### src/rtl/demux_pkg.sv
// demux_pkg: shared defaults for the byte demultiplexer and its lane FIFOs.
//   DATA_W_DEF     - default byte width
//   FIFO_DEPTH_DEF - default entries per lane FIFO (power of two, >= 2)
//   LANE0 / LANE1  - lane index values carried by lane_sel
package demux_pkg;
  localparam int   DATA_W_DEF     = 8;
  localparam int   FIFO_DEPTH_DEF = 4;
  localparam logic LANE0          = 1'b0;
  localparam logic LANE1          = 1'b1;
endpackage

### src/rtl/fifo_lane.sv
// fifo_lane: synchronous first-word-fall-through FIFO for one demux lane.
//   clk, Reset  - rising-edge clock, synchronous active-high reset
//   push, pop   - write data_in / remove head (pop on empty is ignored)
//   data_in     - byte to enqueue
//   data_out    - head byte, forced to 0 while empty
//   not_empty   - at least one entry held
//   full        - DEPTH entries held
//   drop        - this cycle's push is rejected (full, no pop)
module fifo_lane
  import demux_pkg::*;
#(
  parameter int DATA_W = DATA_W_DEF,
  parameter int DEPTH  = FIFO_DEPTH_DEF
) (
  input  logic              clk,
  input  logic              Reset,
  input  logic              push,
  input  logic              pop,
  input  logic [DATA_W-1:0] data_in,
  output logic [DATA_W-1:0] data_out,
  output logic              not_empty,
  output logic              full,
  output logic              drop
);
  localparam int AW = $clog2(DEPTH);

  logic [DATA_W-1:0] mem [DEPTH];
  logic [AW-1:0]     wr_ptr, rd_ptr;
  logic [AW:0]       count;
  logic              pop_ok, push_ok;

  // Status comes from the registered occupancy only.
  assign not_empty = (count != '0);
  assign full      = (count == (AW+1)'(DEPTH));

  // A pop frees the slot the same cycle, so a full lane can still accept.
  assign pop_ok  = pop & not_empty;
  assign push_ok = push & (~full | pop_ok);
  assign drop    = push & full & ~pop_ok;

  assign data_out = not_empty ? mem[rd_ptr] : '0;

  // Storage carries no reset; data_out masks stale entries.
  always_ff @(posedge clk) begin
    if (push_ok) mem[wr_ptr] <= data_in;
  end

  always_ff @(posedge clk) begin
    if (Reset) begin
      wr_ptr <= '0;
      rd_ptr <= '0;
      count  <= '0;
    end else begin
      if (push_ok) wr_ptr <= wr_ptr + AW'(1);
      if (pop_ok)  rd_ptr <= rd_ptr + AW'(1);
      case ({push_ok, pop_ok})
        2'b10:   count <= count + (AW+1)'(1);
        2'b01:   count <= count - (AW+1)'(1);
        default: count <= count;
      endcase
    end
  end
endmodule

### src/rtl/demux_memoria_8bits.sv
// demux_memoria_8bits: splits an interleaved byte stream into two FWFT lanes.
// Optional feature macro: DEMUX_OVF_CNT_EN adds the ovf_cnt dropped-byte counter.
//   clk, Reset      - rising-edge clock, synchronous active-high reset
//   valid_in        - data_in carries a byte this cycle
//   data_in         - byte stream from upstream 2:1 mux
//   pop0 / pop1     - consumer takes head of lane 0 / lane 1
//   out0 / out1     - head byte of each lane (0 when empty)
//   valid0 / valid1 - lane non-empty
//   full0 / full1   - lane holds FIFO_DEPTH entries
//   lane_sel        - lane receiving the next valid byte
//   ovf_cnt         - saturating dropped-byte count (DEMUX_OVF_CNT_EN only)
module demux_memoria_8bits
  import demux_pkg::*;
#(
  parameter int DATA_W     = DATA_W_DEF,
  parameter int FIFO_DEPTH = FIFO_DEPTH_DEF
) (
  input  logic              clk,
  input  logic              Reset,
  input  logic              valid_in,
  input  logic [DATA_W-1:0] data_in,
  input  logic              pop0,
  input  logic              pop1,
  output logic [DATA_W-1:0] out0,
  output logic [DATA_W-1:0] out1,
  output logic              valid0,
  output logic              valid1,
  output logic              full0,
  output logic              full1,
  output logic              lane_sel
`ifdef DEMUX_OVF_CNT_EN
  ,
  output logic [7:0]        ovf_cnt
`endif
);
  logic push0, push1, drop0, drop1;

  assign push0 = valid_in & (lane_sel == LANE0);
  assign push1 = valid_in & (lane_sel == LANE1);

  // lane_sel toggles on every valid byte, dropped or not, so the two lanes
  // stay aligned with the upstream interleave.
  always_ff @(posedge clk) begin
    if (Reset)         lane_sel <= LANE0;
    else if (valid_in) lane_sel <= ~lane_sel;
  end

  fifo_lane #(.DATA_W(DATA_W), .DEPTH(FIFO_DEPTH)) u_lane0 (
    .clk(clk), .Reset(Reset), .push(push0), .pop(pop0), .data_in(data_in),
    .data_out(out0), .not_empty(valid0), .full(full0), .drop(drop0)
  );

  fifo_lane #(.DATA_W(DATA_W), .DEPTH(FIFO_DEPTH)) u_lane1 (
    .clk(clk), .Reset(Reset), .push(push1), .pop(pop1), .data_in(data_in),
    .data_out(out1), .not_empty(valid1), .full(full1), .drop(drop1)
  );

`ifdef DEMUX_OVF_CNT_EN
  // Only one lane is pushed per cycle, so at most one drop per cycle.
  always_ff @(posedge clk) begin
    if (Reset)                                     ovf_cnt <= '0;
    else if ((drop0 | drop1) && ovf_cnt != 8'hFF)  ovf_cnt <= ovf_cnt + 8'd1;
  end
`else
  logic drops_unused;
  assign drops_unused = drop0 | drop1;
`endif
endmodule

### config.mk
export PLATFORM = asap7
export DESIGN_NAME = demux_memoria_8bits
export DESIGN_NICKNAME = d
export VERILOG_FILES = /design/src/rtl/demux_pkg.sv /design/src/rtl/fifo_lane.sv /design/src/rtl/demux_memoria_8bits.sv
export SDC_FILE = /design/constraint.sdc
export NUM_CORES = 1
export LEC_CHECK = 0
export ABC_AREA = 1
export ABC_CLOCK_PERIOD_IN_PS = 550
export BUFFER_PORTS_ARGS = -buffer_cell BUFx2_ASAP7_75t_R
export CORE_UTILIZATION = 52
export CORNER = BC
export DETAILED_ROUTE_END_ITERATION = 8
export PLACE_DENSITY = 0.69
export SLEW_MARGIN = 10
export SYNTH_ARGS = -nofsm -noshare
export SYNTH_HDL_FRONTEND = slang
export SYNTH_SLANG_ARGS = --single-unit
### constraint.sdc
# times in ps, capacitances in fF
create_clock -name clk -period 550 [get_ports clk]
set_input_delay 27.5 -clock clk [delete_from_list [all_inputs] [get_ports clk]]
set_output_delay 27.5 -clock clk [all_outputs]
set_load 2 [all_outputs]
## Yosys cells after proc, flatten, opt, wreduce, memory -nomap -nowiden

Memories as Yosys holds them, arrays and structs flattened. A register that Yosys moved wholly into a read port is not among the register bits.
Cells that the tools add are included.

| word-level totals | value |
|---|---|
| input port bits | 13 |
| memory bits (writable) | 64 |
| register bits after elaboration | 15 |
| output and inout bits | 21 |
| word-level logic and storage cells | 50 |
| memories kept | 2 |

| operators by class | value |
|---|---|
| add/subtract/negate cells | 8 |
| equal/unequal tests | 6 |
| multiplexer cells | 12 |
| bitwise operators | 11 |
| reduce and logical (&&, ||, !) cells | 4 |

Memory list:

| memory | words | width | rd ports | clocked after Yosys merged registers in | write ports | RTL line | text |
|---|---|---|---|---|---|---|---|
| u_lane0.mem | 4 | 8 | 1 | 1 | 1 | fifo_lane.sv:27 | `logic [DATA_W-1:0] mem [DEPTH];` |
| u_lane1.mem | 4 | 8 | 1 | 1 | 1 | fifo_lane.sv:27 |  |

Operators with widths:

| operator | count |
|---|---|
| 8-bit 2-to-1 mux | 2 |
| 3-bit case mux with 2 select lines | 2 |
| 2-bit by 1-bit adder with 2-bit output, second input constant | 4 |
| 2-bit 2-to-1 mux | 4 |
| 3-bit by 1-bit adder with 3-bit output, second input constant | 2 |
| 1-bit AND | 6 |
| 3-bit equality test, second input constant | 2 |
| 3-bit nonzero test | 2 |
| 3-bit by 1-bit subtractor with 3-bit output, second input constant | 2 |
| 2-bit by 1-bit equality test with 1-bit output, second input constant | 2 |
| 2-bit equality test, second input constant | 2 |
| 1-bit 2-to-1 mux | 4 |
| 2-bit nonzero test | 2 |
| 1-bit NOT | 3 |
| 1-bit bitwise OR | 2 |

## Depth between registers and ports, before layout

Gate-level depths: netlist (run 1).

| depth | value |
|---|---|
| depth after elaboration | 6 |
| depth in mapped cells | 9 |
| mapped depth without buffers | 8 |

## By module

From an unflattened synthesis (run 1), not the netlist that was laid out.

| unflattened totals | value |
|---|---|
| cell total of the unflattened synthesis | 423 |
| area total of the unflattened synthesis | 56.016 µm² |

By module, submodules not included:

| module | instances | cells each | sequential area each (µm²) | area each (µm²) |
|---|---|---|---|---|
| fifo_lane (u_lane1) | 1 | 206 | 11.956 | 27.483 |
| fifo_lane (u_lane0) | 1 | 208 | 11.956 | 27.454 |
| demux_memoria_8bits | 1 | 9 | 0.292 | 1.079 |

## Worst setup path before layout (run 1)

No wires, ideal clock.

| timing path | value |
|---|---|
| path type | reg2reg |
| start | register u_lane0.count[0] |
| end | memory u_lane0.mem[0][5] (netlist bit) |
| setup time | 14.5 ps |
| required time | 535.5 ps |
| path buffers | 2 |
| slack | 357.8 ps |
| arrival time | 177.6 ps |
| period minus slack after synthesis | 192.2 ps |
| stages on the path, launching flop included | 9 |
| path through | DFFHQNx1 -> NAND2x2 -> NOR2x2 -> AOI21x1 -> AND3x1 -> BUFx6f -> BUFx6f -> NAND2x1 -> OAI21x1 |

| on the way | value |
|---|---|
| cells in the longest elaborated chain, start to end | 6 |
| elaborated cells on any way between the ends | 8 |
| those cells by class | eq/ne: 1; mux: 2; bitwise: 4; reduce/logical: 1 |

RTL lines:

| element | RTL line | text |
|---|---|---|
| start, declared | fifo_lane.sv:29 | `logic [AW:0] count;` |
| start signal, assigned | fifo_lane.sv:57 | `2'b10: count <= count + (AW+1)'(1);` |
| start signal, assigned | fifo_lane.sv:58 | `2'b01: count <= count - (AW+1)'(1);` |
| start signal, assigned | fifo_lane.sv:59 | `default: count <= count;` |
| 3-bit equality test | fifo_lane.sv:34 | `assign full = (count == (AW+1)'(DEPTH));` |
| via full0 | demux_memoria_8bits.sv:28 | `output logic full0,` |
| 1-bit NOT | fifo_lane.sv:38 | `assign push_ok = push & (~full \| pop_ok);` |
| 1-bit bitwise OR | fifo_lane.sv:38 |  |
| 1-bit AND | fifo_lane.sv:38 |  |
| 1-bit 2-to-1 mux | fifo_lane.sv:45 | `if (push_ok) mem[wr_ptr] <= data_in;` |
| 1-bit 2-to-1 mux (not written as such) | fifo_lane.sv:45 |  |
| end, declared | fifo_lane.sv:27 |  |

The timed path passes the listed nets, and every way through them passes these cells.

==> results.toml, run 1 <==
[setup_path]
critPathLaunchType = "register"
critPathArrivalTime_ps = 262
path_cells = "INVx1 > AO21x1 > AO21x1 > AOI21x1 > BUFx2"
critPathMaxStageDelay_ps = 77
path_delay_family = "flip-flops"
critical_path_peak_fanout = 17
crit_type = "register to output port"
cpMaxStageDelayCell = "DFFHQNx1"
crit_buf_inv = 2
required_ps = 523
worst_path_most_repeated_cell = "AO21x1"
worst_setup_path_end_kind = "output port"

[floorplan]
die_h_um = 12.4
boundaryPins = 34
rows = 38
die_w_um = 12.4
start_util_pct = 53.0
core_region_area_um2 = 106
fp.dieArea_um2 = 154

[sta]
min_period_ps = 290
fin_hold_ws_ps = 3.55
final_max_slew_viol_count = 0
skew_ps = 4.17
worst_pin_slew_ps = 135
setup_tns_ps = 0
max_slew_margin_pct = 57.9
rsz0062_at_grt = "false"
max_freq_mhz = 3450
setup_viol_count_final = 0
hold_violations = 0
fin_crit_sh_pct = 52.7

[grt]
grt_overflow = 0
grt_max_degree = 18
grt_usage_pct = 7.33
grt_pass1_vias = 3195
grt_pass1_wl_um = 1430

[final_layout]
fillers = 569
stdcell_area_um2 = 60.1
layoutNonFillerInstCount = 526
layout-drive-gt1-share_pct = 19.8
final_net_count = 458
post-route-util_pct = 56.5
area_delta_synth_final_pct = 6.46
insertedDiodeCount = 0

[placed_design]
gp_congestion = 0.517
port_buffers = 33
place_area_um2 = 58.2
place.detailed.hpwl_um = 617
dpl.cell_count = 506

[worst_hold_path]
hold_class = "input pin to register"

[cts]
cts_sinks = 83
htreeDepth = 3
clock_path_buffers = 2
clockRootBuffer = "BUFx2"
clk_pin_slew_ps = 28
cts_setup_buffers = 0
tritoncts = "built"
clock_latency_ps = 48
cts_buffers = 9

[routing]
vias = 3340
wire_per_inst_um = 1.63
dr.pass1.iters = 2
drt_iter0_drc = 81
remaining_drc_errors = 0
drtAntennaViolNets = 0
routed_wl_um = 859
viasPerCell = 6.35

[logic_synthesis]
syn-num-nets = 440
synthCells = 427
synth.distinct_cells = 19
ys_warn_count = 1
avgSynthCellArea_um2 = 0.132
ys_seq_elements = 83
yosysSeqAreaShare_pct = 42.9
syn_area_um2 = 56.4

[pwr]
p_leak_uw = 0.0347
peakVddDrop_uv = 3510
powerDensity_nw_per_um2 = 11400

[status]
status = "finished clean"

[job]
cap_violations = 0
==> what timing repair did <==
item,4_1_cts,5_1_grt
hold buffers,2,2
gates resized for setup,0,0
endpoints found under the hold margin,6,2
==> metal layers <==
layer  wire length, um  GRT usage [%]  part of all wire, %  vias to the layer above
M7                   0              0                    0                        -
M6                   0              0                    0                        0
M5                  28           3.24                  3.3                        0
M4                  42           2.21                  4.9                       25
M3                 399           13.7                   46                       67
M2                 388           17.0                   45                     1808
M1                   -              -                    -                     1440
==> cells by family (layout without fill, tap and decap cells) <==
| kind of cell | count (synthesis) | count (layout) | share of synthesized area (%) |
|---|---|---|---|
| AO/OA/AOI/OAI | 166 | 166 | 29.8 |
| XOR/XNOR | 2 | 2 | 0.568 |
| buffers and inverters | 57 | 80 | 7.13 |
| flip-flops | 83 | 83 | 42.9 |
| AND/OR/NAND/NOR | 119 | 119 | 19.6 |
==> report_power, final <==
part / leakage, uW / total [uW] / switching, uW / internal [uW]
clock network: 0.00115 / 138 / 75.7 / 61.9
registers: 0.0123 / 364 / 45.1 / 319
logic: 0.0212 / 182 / 91.3 / 90.8
==> cell type report <==
type / instances / area [um2] / area share (%)
timing repair buffer: 37 / 2.70 / 4.49
tap: 76 / 2.22 / 3.69
multi-input combinational: 287 / 28.2 / 46.9
sequential: 83 / 24.2 / 40.3
clock buffer: 16 / 1.57 / 2.62
inverter: 27 / 1.18 / 1.97
==> synth_stat cells (all sizes together) <==
| library cell | n | area share (%) |
|---|---|---|
| NAND3 | 1 | 0.52 |
| AND2 | 10 | 1.6 |
| AO21 | 83 | 13 |
| OAI21 | 51 | 11 |
| AND3 | 7 | 1.1 |
| INV | 27 | 2.1 |
| XOR2 | 2 | 0.57 |
| NAND2 | 62 | 9.9 |
| AOI21 | 20 | 4.1 |
| DFFHQN | 83 | 43 |
| NOR2 | 37 | 6.1 |
| OR4 | 2 | 0.36 |
| OA21 | 12 | 2.2 |
| BUF | 30 | 5.0 |
==> path summary, 6_finish.rpt <==
path	depth (start not counted)	end	startpoint	slack, ps
setup / recovery	5	out0[2]	register	260
hold / removal	2	u_lane0.mem[3][4]	data_in[4]	4
hold reg to reg	1	u_lane0.mem[1][7]	u_lane0.mem[1][7]	36
setup reg to reg	6	u_lane0.mem[2][7]	lane_sel	317
==> metrics by stage <==
stage               power [uW]  setup WS (ps)
finish                     683            260
global route               706            249
CTS                        687            260
detailed placement         557            316
global placement           555            314
floorplan                  529            358
==> cell usage in the layout (no fill, tap or decap), drive strengths merged, types with 10 or more instances in the layout <==
master / count
DFFHQN: 83
AO21: 83
NAND2: 62
BUF: 53
OAI21: 51
NOR2: 37
INV: 27
AOI21: 20
OA21: 12
AND2: 10
==> registers in the layout, indices dropped and copies added, names as in the netlist, named ones only <==
signal / flops
lane_sel: 1
u_lane0.count: 3
u_lane0.mem: 32
u_lane0.rd_ptr: 2
u_lane0.wr_ptr: 2
u_lane1.count: 3
u_lane1.mem: 32
u_lane1.rd_ptr: 2
u_lane1.wr_ptr: 2
(Power assumes the default switching activity.)
==> run 2, diff against run 1 <==
- ABC_CLOCK_PERIOD_IN_PS: 550 -> 265
- PLACE_DENSITY: 0.69 -> 0.72
- clock period: 550 -> 265 ps (I/O delays scaled with it)
==> results.toml, run 2 (synthesis results as in run 1) <==
[status]
status = "finished clean"

[grt]
grt_pass1_vias = 3266
grt_pass1_wl_um = 1500
grt_max_degree = 18
grt_overflow = 0
grt_usage_pct = 7.58

[floorplan]
fp.dieArea_um2 = 154
rows = 38
start_util_pct = 53.0
die_w_um = 12.4
die_h_um = 12.4
core_region_area_um2 = 106
boundaryPins = 34

[final_layout]
final_net_count = 476
final_cell_mix = "83 x DFFHQNx1, 79 x AO21x1, 60 x BUFx2"
layout-drive-gt1-share_pct = 22.4
area_delta_synth_final_pct = 7.93
insertedDiodeCount = 0
post-route-util_pct = 57.3
reg_top3 = "u_lane0.mem: 32 flops, u_lane1.mem: 32 flops"
final_common_cell = "DFFHQNx1"
fillers = 578

[sta]
final_max_slew_viol_count = 0
worst_pin_slew_ps = 94.9
fin_hold_ws_ps = 3.14
hold_violations = 0
fin_crit_sh_pct = 92.6
rsz0062_at_grt = "false"
max_freq_mhz = 4080
setup_tns_ps = 0
min_period_ps = 245
setup_viol_count_final = 0
skew_ps = 3.91
max_slew_margin_pct = 70.4

[setup_path]
critPathLaunchType = "register"
critical_path_peak_fanout = 17
worst_setup_path_end_kind = "output port"
r2r-end = "u_lane0.mem[1][6]"
r2r-start = "u_lane0.count[1]"
required_ps = 252
worst_path_most_repeated_cell = "AO21x1"
critPathMaxStageDelay_ps = 41
cpMaxStageDelayCell = "INVx1"
crit_buf_inv = 3
path_cells = "BUFx3 > INVx1 > AO21x1 > AO21x1 > AOI21x1 > BUFx2"
path_delay_family = "buffers and inverters"
critPathArrivalTime_ps = 232
r2r_cells = 7
ff2ff_setup_slack_ps = 64
crit_type = "register to output port"

[routing]
wl_m2_um = 378
routed_wl_um = 896
route.m4.wl_um = 58
drt_iter0_drc = 74
m3_length_um = 438
dr.pass1.iters = 3
wire_per_inst_um = 1.66
viasPerCell = 6.57
drtAntennaViolNets = 0
remaining_drc_errors = 0
vias = 3552

[placed_design]
place.detailed.hpwl_um = 638
port_buffers = 33
gp_congestion = 0.520

[cts]
clockRootBuffer = "BUFx2"
clock_latency_ps = 47
tritoncts = "built"
clock_path_buffers = 2
cts_setup_buffers = 0
htreeDepth = 3
clk_pin_slew_ps = 27
cts_sinks = 83
cts_buffers = 9

[pwr]
powerDensity_nw_per_um2 = 22300
power_uw = 1360
p_leak_uw = 0.0353
peakVddDrop_uv = 6970

[worst_hold_path]
min_to = "u_lane1.mem[3][1]"
hp-start = "data_in[1]"
hold_class = "input pin to register"
whs_path_depth = 3

[job]
cap_violations = 0
-- run 2: power breakdown --
group	internal, uW	total, uW	switching, uW	leakage (uW)
Clock	68.6	214	146	0.000609
Combinational	193	397	203	0.0224
Sequential	661	746	84.8	0.0123
-- run 2: per-layer routing --
layer	GRT usage, %	part of all wire (%)
M7	0	0
M3	14.6	49
M2	17.9	42
M6	0	0
M5	2.42	2.3
M4	2.29	6.5
-- run 2: how the worst max path moves through the flow --
| stage | cells past startpoint | startpoint | endpoint |
|---|---|---|---|
| after global placement | 7 | lane_sel | u_lane0.mem[0][7] |
| final | 6 | register | out0[2] |
| after CTS | 6 | register | out0[2] |
| after global routing | 6 | register | out0[2] |
| after detailed placement | 7 | u_lane0.count[0] | u_lane0.mem[1][7] |
| after floorplan | 8 | u_lane0.count[0] | u_lane0.mem[0][5] |
-- run 2: cell type report --
cell class                 instances  area (um2)  share of cell area [%]
clock buffer                      13       0.991                    1.63
inverter                          27        1.18                    1.94
multi-input combinational        287        28.2                    46.3
sequential                        83        24.2                    39.7
tap                               76        2.22                    3.64
timing repair buffer              55        4.11                    6.75
-- run 2: what timing repair did --
item                                   CTS  global route
hold buffers                            14             1
endpoints found under the hold margin   70             1
resized for setup                        0             0
-- run 2: tightest hold or removal path: cells and delay by family --
family / cells / cell delay (ps)
compound gates: 1 / 19
buf+inv: 2 / 31
-- run 2: through the flow --
stage	instance area (um2)	instances	setup WS (ps)
floorplan	56.4	427	72.8
global placement	58.8	513	72.6
detailed placement	58.8	513	71.0
CTS	60.8	540	23.2
global route	60.9	541	7.87
finish	60.9	541	19.6
==> run 3, diff against run 2 <==
- CTS_BUF_LIST: unset -> BUFx16f_ASAP7_75t_R
==> results.toml, run 3 (synthesis results as in run 1) <==
[grt]
grt_pass1_vias = 3240
grt_usage_pct = 7.61
grt_pass1_wl_um = 1490
grt_overflow = 0
grt_max_degree = 18

[pwr]
powerDensity_nw_per_um2 = 26500
peakVddDrop_uv = 8750
p_leak_uw = 0.0372

[final_layout]
post-route-util_pct = 58.3
area_delta_synth_final_pct = 9.95
final_cell_mix = "83 x DFFHQNx1, 79 x AO21x1, 59 x NAND2x1"
reg_top3 = "u_lane0.mem: 32 flops, u_lane1.mem: 32 flops"
layout-drive-gt1-share_pct = 19.5
regArea_um2 = 24.2
fillers = 577
final_common_cell = "DFFHQNx1"
multi_input_area_um2 = 28.2
final_net_count = 463
insertedDiodeCount = 0

[sta]
worst_pin_slew_ps = 94.5
setup_viol_count_final = 0
final_max_slew_viol_count = 0
min_period_ps = 232
skew_ps = 4.79
rsz0062_at_grt = "false"
max_slew_margin_pct = 70.5
max_freq_mhz = 4300
hold_violations = 0
fin_crit_sh_pct = 87.7
setup_tns_ps = 0

[routing]
viasPerCell = 6.54
m3_length_um = 424
route.m4.wl_um = 66
dr.pass1.iters = 3
wl_m2_um = 377
drtAntennaViolNets = 0
wire_per_inst_um = 1.69
vias = 3454
remaining_drc_errors = 0
routed_wl_um = 894
drt_iter0_drc = 71

[floorplan]
start_util_pct = 53.0
fp.dieArea_um2 = 154
core_region_area_um2 = 106
boundaryPins = 34
die_h_um = 12.4
rows = 38
die_w_um = 12.4

[cts]
cts_buffers = 9
clockRootBuffer = "BUFx16f"
clk_pin_slew_ps = 9
clock_path_buffers = 2
clock_latency_ps = 39
postCtsResizedCells = 0
cts_sinks = 83
tritoncts = "built"
htreeDepth = 3

[setup_path]
required_ps = 252
crit_type = "register to output port"
worst_setup_path_end_kind = "output port"
critPathLaunchType = "register"
critPathArrivalTime_ps = 219
critical_path_peak_fanout = 17

[job]
cap_violations = 0

[worst_hold_path]
hold_class = "input pin to register"

[status]
status = "finished clean"

[placed_design]
gp_congestion = 0.520
place.detailed.hpwl_um = 638
port_buffers = 33
-- run 3: worst paths after layout --
kind,cells after the start,from,slack [ps],endpoint
worst max-delay path,6,register,33,out0[2]
worst min-delay path,2,data_in[2],2,u_lane1.mem[3][2]
worst max register to register,7,u_lane0.count[1],67,u_lane0.mem[0][6]
worst min register to register,1,u_lane0.mem[1][2],35,u_lane0.mem[1][2]
-- run 3: layer usage --
metal  track usage (%)  vias to the layer above  share of wire [%]
M3                14.4                      122                 47
M7                   0                        -                  0
M6                   0                        0                  0
M4                2.37                       27                7.4
M5                2.99                        0                2.8
M2                17.7                     1858                 42
M1                   -                     1447                  -
-- run 3: repair_timing --
| item | CTS | global route |
|---|---|---|
| hold buffers | 2 | 0 |
| setup buffers | 0 | 0 |
| endpoints found under the hold margin | 6 | 0 |
-- run 3: layout make-up --
type / instances / area share [%]
tap: 76 / 3.57
inverter: 27 / 1.90
timing repair buffer: 42 / 5.10
multi-input combinational: 287 / 45.5
sequential: 83 / 39.0
clock buffer: 9 / 4.65
clock inverter: 4 / 0.306
-- run 3: worst max-delay path, cell delays in order (launching register included) --
cell and delay (ps):
DFFHQNx1 35, BUFx3 24, INVx1 40, AO21x1 28, AO21x1 17, AOI21x1 10
BUFx2 19
-- run 3: power breakdown --
group          switching (uW)  internal, uW  total [uW]  leakage [uW]
clock network             185           311         496       0.00302
logic                     202           190         393        0.0218
registers                85.0           669         754        0.0123
total                     473          1170        1640        0.0372
-- run 3: per-stage QoR --
stage | hold WS (ps) | instance area [um2] | worst slack (ps) | instances | total power [uW]
6_report | 2.27 | 62.0 | 32.6 | 528 | 1640
3_5_place_dp | 34.9 | 58.8 | 71.0 | 513 | 1160
2_1_floorplan | 18.2 | 56.4 | 72.8 | 427 | 1100
4_1_cts | 2.69 | 62.0 | 36.6 | 528 | 1650
3_3_place_gp | 34.7 | 58.8 | 72.6 | 513 | 1160
5_1_grt | 1.61 | 62.0 | 21.6 | 528 | 1690
